$ cat config.mk
export PLATFORM = ihp-sg13g2
export DESIGN_NAME = seg_scan_mux
export DESIGN_NICKNAME = d
export VERILOG_FILES = /design/src/rtl/bday_pkg.sv /design/src/rtl/seg_scan_mux.sv
export SDC_FILE = /design/constraint.sdc
export NUM_CORES = 1
export LEC_CHECK = 0
export ABC_AREA = 1
export BUFFER_PORTS_ARGS = -buffer_cell sg13g2_buf_2
export CAP_MARGIN = 20
export CELL_PAD_IN_SITES_DETAIL_PLACEMENT = 0
export CELL_PAD_IN_SITES_GLOBAL_PLACEMENT = 2
export CORE_ASPECT_RATIO = 0.8
export CORE_UTILIZATION = 37
export CTS_CLUSTER_SIZE = 6
export DETAILED_ROUTE_END_ITERATION = 12
export GPL_TIMING_DRIVEN = 0
export PLACE_DENSITY = 0.9
export SKIP_CTS_REPAIR_TIMING = 1
export SYNTH_ARGS = -nofsm -noshare
export SYNTH_HDL_FRONTEND = slang
export SYNTH_SLANG_ARGS = --single-unit
$ cat constraint.sdc
create_clock -name clk -period 1.35 [get_ports clk]
set_input_delay 0.3375 -clock clk [delete_from_list [all_inputs] [get_ports clk]]
set_output_delay 0.3375 -clock clk [all_outputs]
set_load 0.05 [all_outputs]
$ cat src/rtl/bday_pkg.sv
// Shared types for the birthday-message display path: segment patterns and
// the scan-multiplexer state encoding.
package bday_pkg;

  typedef logic [6:0] seg_t;

  localparam seg_t SEG_BLANK = 7'h7F;

  typedef enum logic [1:0] {
    SC_IDLE  = 2'd0,
    SC_BLANK = 2'd1,
    SC_DRIVE = 2'd2
  } scan_state_t;

endpackage

$ cat src/rtl/seg_scan_mux.sv
// Time-multiplexes NUM_DIGITS active-low 7-segment patterns onto one shared
// segment bus with per-digit anode enables, anode dead-time and 4-bit PWM.
module seg_scan_mux
  import bday_pkg::*;
#(
  parameter int unsigned NUM_DIGITS       = 4,
  parameter int unsigned SEG_W            = 7,
  parameter int unsigned REFRESH_DIV      = 50_000,
  parameter int unsigned BLANK_CYCLES     = 500,
  parameter bit          ANODE_ACTIVE_LOW = 1'b1
) (
  input  logic                  clk,
  input  logic                  rst_b,
  input  logic                  en,
  input  logic [3:0]            bright,
  input  logic [SEG_W-1:0]      digits_in [NUM_DIGITS],
  output logic [SEG_W-1:0]      seg_out,
  output logic [NUM_DIGITS-1:0] an_out,
  output logic                  frame_done,
  output scan_state_t           state_dbg
);

  localparam int unsigned SLOT_W = (REFRESH_DIV > 1) ? $clog2(REFRESH_DIV) : 1;
  localparam int unsigned DIG_W  = (NUM_DIGITS > 1) ? $clog2(NUM_DIGITS) : 1;

  localparam logic [SLOT_W-1:0]     SLOT_LAST  = SLOT_W'(REFRESH_DIV - 1);
  localparam logic [SLOT_W-1:0]     BLANK_LAST = SLOT_W'((BLANK_CYCLES == 0) ? 0 : BLANK_CYCLES - 1);
  localparam logic [DIG_W-1:0]      DIG_LAST   = DIG_W'(NUM_DIGITS - 1);
  localparam logic [NUM_DIGITS-1:0] AN_OFF     = ANODE_ACTIVE_LOW ? {NUM_DIGITS{1'b1}} : {NUM_DIGITS{1'b0}};
  localparam scan_state_t           SLOT_START = (BLANK_CYCLES == 0) ? SC_DRIVE : SC_BLANK;

  if (REFRESH_DIV < 2 || BLANK_CYCLES >= REFRESH_DIV) begin : g_param_chk
    $error("seg_scan_mux: need REFRESH_DIV >= 2 and BLANK_CYCLES < REFRESH_DIV");
  end

  scan_state_t           state_q, state_d;
  logic [DIG_W-1:0]      digit_q, digit_d;
  logic [SLOT_W-1:0]     slot_q, slot_d;
  logic [3:0]            pwm_q, pwm_d;
  logic [SEG_W-1:0]      buf_q [NUM_DIGITS];
  logic [SEG_W-1:0]      buf_d [NUM_DIGITS];
  logic [SEG_W-1:0]      seg_q, seg_d;
  logic [NUM_DIGITS-1:0] an_q, an_d;
  logic                  frame_done_q, frame_done_d;

  logic                  gate_on;
  logic [NUM_DIGITS-1:0] an_onehot;

  assign gate_on   = (bright == 4'hF) || (pwm_q < bright);
  assign an_onehot = {{(NUM_DIGITS-1){1'b0}}, 1'b1} << digit_q;

  // Outputs are computed from the current state and registered, so the pins
  // trail the scan state by exactly one cycle.
  always_comb begin
    state_d      = state_q;
    digit_d      = digit_q;
    slot_d       = slot_q;
    pwm_d        = pwm_q;
    buf_d        = buf_q;
    seg_d        = '1;
    an_d         = AN_OFF;
    frame_done_d = 1'b0;

    if (state_q == SC_IDLE) begin
      if (en) begin
        digit_d = '0;
        slot_d  = '0;
        pwm_d   = '0;
        buf_d   = digits_in;
        state_d = SLOT_START;
      end
    end else if (!en) begin
      state_d = SC_IDLE;
      digit_d = '0;
      slot_d  = '0;
      pwm_d   = '0;
    end else begin
      if (state_q == SC_DRIVE) begin
        seg_d = buf_q[digit_q];
        if (gate_on) begin
          an_d = ANODE_ACTIVE_LOW ? ~an_onehot : an_onehot;
        end
        pwm_d = pwm_q + 4'd1;
      end

      if (slot_q == SLOT_LAST) begin
        slot_d  = '0;
        pwm_d   = '0;
        state_d = SLOT_START;
        if (digit_q == DIG_LAST) begin
          digit_d      = '0;
          frame_done_d = 1'b1;
          buf_d        = digits_in;
        end else begin
          digit_d = digit_q + DIG_W'(1);
        end
      end else begin
        slot_d = slot_q + SLOT_W'(1);
        if (state_q == SC_BLANK && slot_q == BLANK_LAST) begin
          state_d = SC_DRIVE;
        end
      end
    end
  end

  always_ff @(posedge clk or negedge rst_b) begin
    if (!rst_b) begin
      state_q      <= SC_IDLE;
      digit_q      <= '0;
      slot_q       <= '0;
      pwm_q        <= '0;
      seg_q        <= '1;
      an_q         <= AN_OFF;
      frame_done_q <= 1'b0;
      for (int i = 0; i < int'(NUM_DIGITS); i++) begin
        buf_q[i] <= '1;
      end
    end else begin
      state_q      <= state_d;
      digit_q      <= digit_d;
      slot_q       <= slot_d;
      pwm_q        <= pwm_d;
      seg_q        <= seg_d;
      an_q         <= an_d;
      frame_done_q <= frame_done_d;
      buf_q        <= buf_d;
    end
  end

  assign seg_out    = seg_q;
  assign an_out     = an_q;
  assign frame_done = frame_done_q;
  assign state_dbg  = state_q;

endmodule

==> results.ini <==
[timing]
finalCritPeriodShare_pct = 101.6
worstMarginPinSlew_ns = 0.3296
rsz0062_at_grt = yes
fin_crit_ns = 1.371
hold_violations = 0
finalSetupViolations = 8
drv_fanout = 1
maxSlewViolCount = 0
skew_ns = 0.004968
whs_ns = 0.1453
slew-limit-headroom_pct = 86.85
fin_ws_ns = -0.02125
max_freq_mhz = 729.3

[cts]
clkTransAtPathRegs_ns = 0.03
cts_tree = built
cts_buffer_depth = 2
clockRootBuffer = buf_4
h-tree-depth = 4
numClockSinks = 64
numCtsBuffers = 17
clock_latency_ns = 0.33

[hold_path]
min_path_type = primary input to flip-flop
min-delay-start = digits_in[17]
whs_path_depth = 2

[die]
fp.dieW_um = 169.2
core_sq_mm = 0.01412
tap_cells = 0
row_count = 28
io-pin-count = 49
start_util_pct = 37.73
die_y_um = 142.3
die-area_sq_mm = 0.02408

[detailed_routing]
via_count = 2500
drt_iter0_drc = 103
vias_per_cell = 5.787
ant_nets = 0
wl_per_cell_um = 24.21
dr.pass1.iters = 4
drc = 0
wirelength_mm = 10.46

[logic_synthesis]
synth_seq_cells = 64
ys_top_cells_by_area = dfrbpq_1, o21ai_1, nor2_1
syn_inst = 329
synth_most_common_cell = dfrbpq_1
avgSynthCellArea_sq_um = 16.20
synth_fp_nets = 364
syn-cell-area_sq_mm = 0.005329
synth_top_area_share_pct = 58.84
ys_types = 23
ys_dominant_reg_cell = dfrbpq_1
yosysWarnings = 1
yosysSeqAreaShare_pct = 58.84
yosysTopAreaCell = dfrbpq_1
ys_top_cells_by_count = dfrbpq_1, inv_1, nor2_1, nand2_1, o21ai_1

[worst_setup_path]
required_ns = 1.54
crit_start = slot_q[9]$_DFFE_PN0P_
worstSetupStartpointType = flip-flop
critPathCaptureType = flip-flop
critPathArrivalTime_ns = 1.57
r2r_cells = 11
crit_path_max_fanout = 5
r2r-start = slot_q[9]$_DFFE_PN0P_
critical_path_class = flip-flop to flip-flop

[global_route]
antenna_found_initial = 0
grt.total_usage_pct = 6.052
grt_pass1_wl_mm = 16.17
gr-total-overflow = 0
grt_pass1_vias = 2584
grt_max_degree = 17

[pwr]
p_sw_uw = 1306
power_density_mw_per_mm2 = 875.0
combPwrFrac_pct = 19.1
seqPwrFrac_pct = 57.3
internal-power_uw = 4598
peakVddDrop_v = 0.01011
pwr-share-clk_pct = 23.6
p_leak_uw = 0.4979
p_sw_share_pct = 22.11

[placed_design]
gp_congestion = 0.4681
dp_hpwl_mm = 7.749
postPlaceCellArea_sq_mm = 0.005902
port_buffers = 48
place_inst = 396

[run]
maxCapViolations = 0

[final_layout]
syn2layout_area_growth_pct = 26.63
design_area_sq_mm = 0.006748
instances_no_fill = 432
layout-drive-gt1-share_pct = 25.23
num_antenna_cells = 0
nFillCells = 851
nNetsFinal = 469

[outcome]
status = finished, violations left
violations = fanout limit, setup timing

==> power by group through the flow <==
stage	Combinational, uW	Sequential [uW]	Clock, uW
CTS	891	3370	1420
global placement	832	3380	0
global route	1260	3410	1510
detailed placement	889	3390	0
finish	1130	3380	1390
floorplan	554	3370	0
==> state kept, by name, summed over array words and instances, names as in the netlist <==
signal      cells
seg_out         7
pwm_q           4
an_out          4
digit_q         2
state_dbg       2
buf_q          28
slot_q         16
frame_done      1
==> stage by stage <==
| step | power [uW] | setup slack (ns) | util [%] | TNS (ns) |
|---|---|---|---|---|
| after floorplan | 3921 | 0.1408 | - | 0 |
| after CTS | 5678 | -0.3764 | 44.57 | -7.467 |
| after detailed placement | 4276 | -0.3610 | 41.79 | -8.112 |
| final | 5904 | -0.02125 | 47.78 | -0.06623 |
| after global placement | 4211 | -0.1572 | 40.81 | -2.859 |
| after global routing | 6181 | -0.1237 | 47.78 | -2.611 |
==> layout make-up <==
type,count,area (sq um),share of cell area [%]
clock buffer,17,391.9,5.808
inverter,48,274.0,4.060
timing repair buffer,86,909.0,13.47
multi-input combinational,210,1882,27.88
sequential,64,3155,46.76
buffer,7,136.1,2.017
==> critical path: stages, from the launching register on <==
cell      delay, ns
dfrbpq_2       0.20
nand4_1        0.14
nor2_1         0.09
nand3_1        0.14
inv_2          0.05
nand2b_1       0.07
a21o_1         0.14
buf_8          0.09
buf_16         0.08
buf_16         0.07
buf_1          0.08
o21ai_1        0.10
==> placed cells by master (no fill, tap or decap), types with 3 or more instances in the layout <==
cell type,count
buf_4,4
o21ai_1,43
buf_2,48
nand2_2,10
a221oi_1,3
buf_8,18
dfrbpq_2,11
nor4_1,9
nand2_1,37
dfrbpq_1,53
inv_2,4
nor3_1,9
nand4_1,3
nand2b_1,6
nor2_1,43
buf_1,34
nor2_2,4
nor2b_1,4
inv_1,43
a21oi_1,16
nand3_1,13
buf_16,6
==> routing by layer <==
layer   routed length, um  global-route usage [%]  vias up
Metal4                153                       0        0
Metal5                  0                       0        -
Metal1                  -                       -     1346
Metal2               5348                   14.14     1125
Metal3               4954                   10.47       29
==> logic make-up after synthesis <==
family,Yosys count,synth area share (%)
flops,64,58.84
buf+inv,55,6.537
compound gates,65,11.54
simple gates,142,22.27
xor+xnor,3,0.8172
==> final timing paths <==
path / to / slack [ns]
max: buf_q[21]$_DFFE_PN1P_ / -0.02
min: buf_q[17]$_DFFE_PN1P_ / 0.15
max reg2reg: buf_q[21]$_DFFE_PN1P_ / -0.02
min reg2reg: buf_q[13]$_DFFE_PN1P_ / 0.29
max in group asynchronous: slot_q[0]$_DFFE_PN0P_ / 0.44
min in group asynchronous: pwm_q[2]$_DFFE_PN0P_ / 0.52
Note: power is estimated with default switching activity, not from simulation.
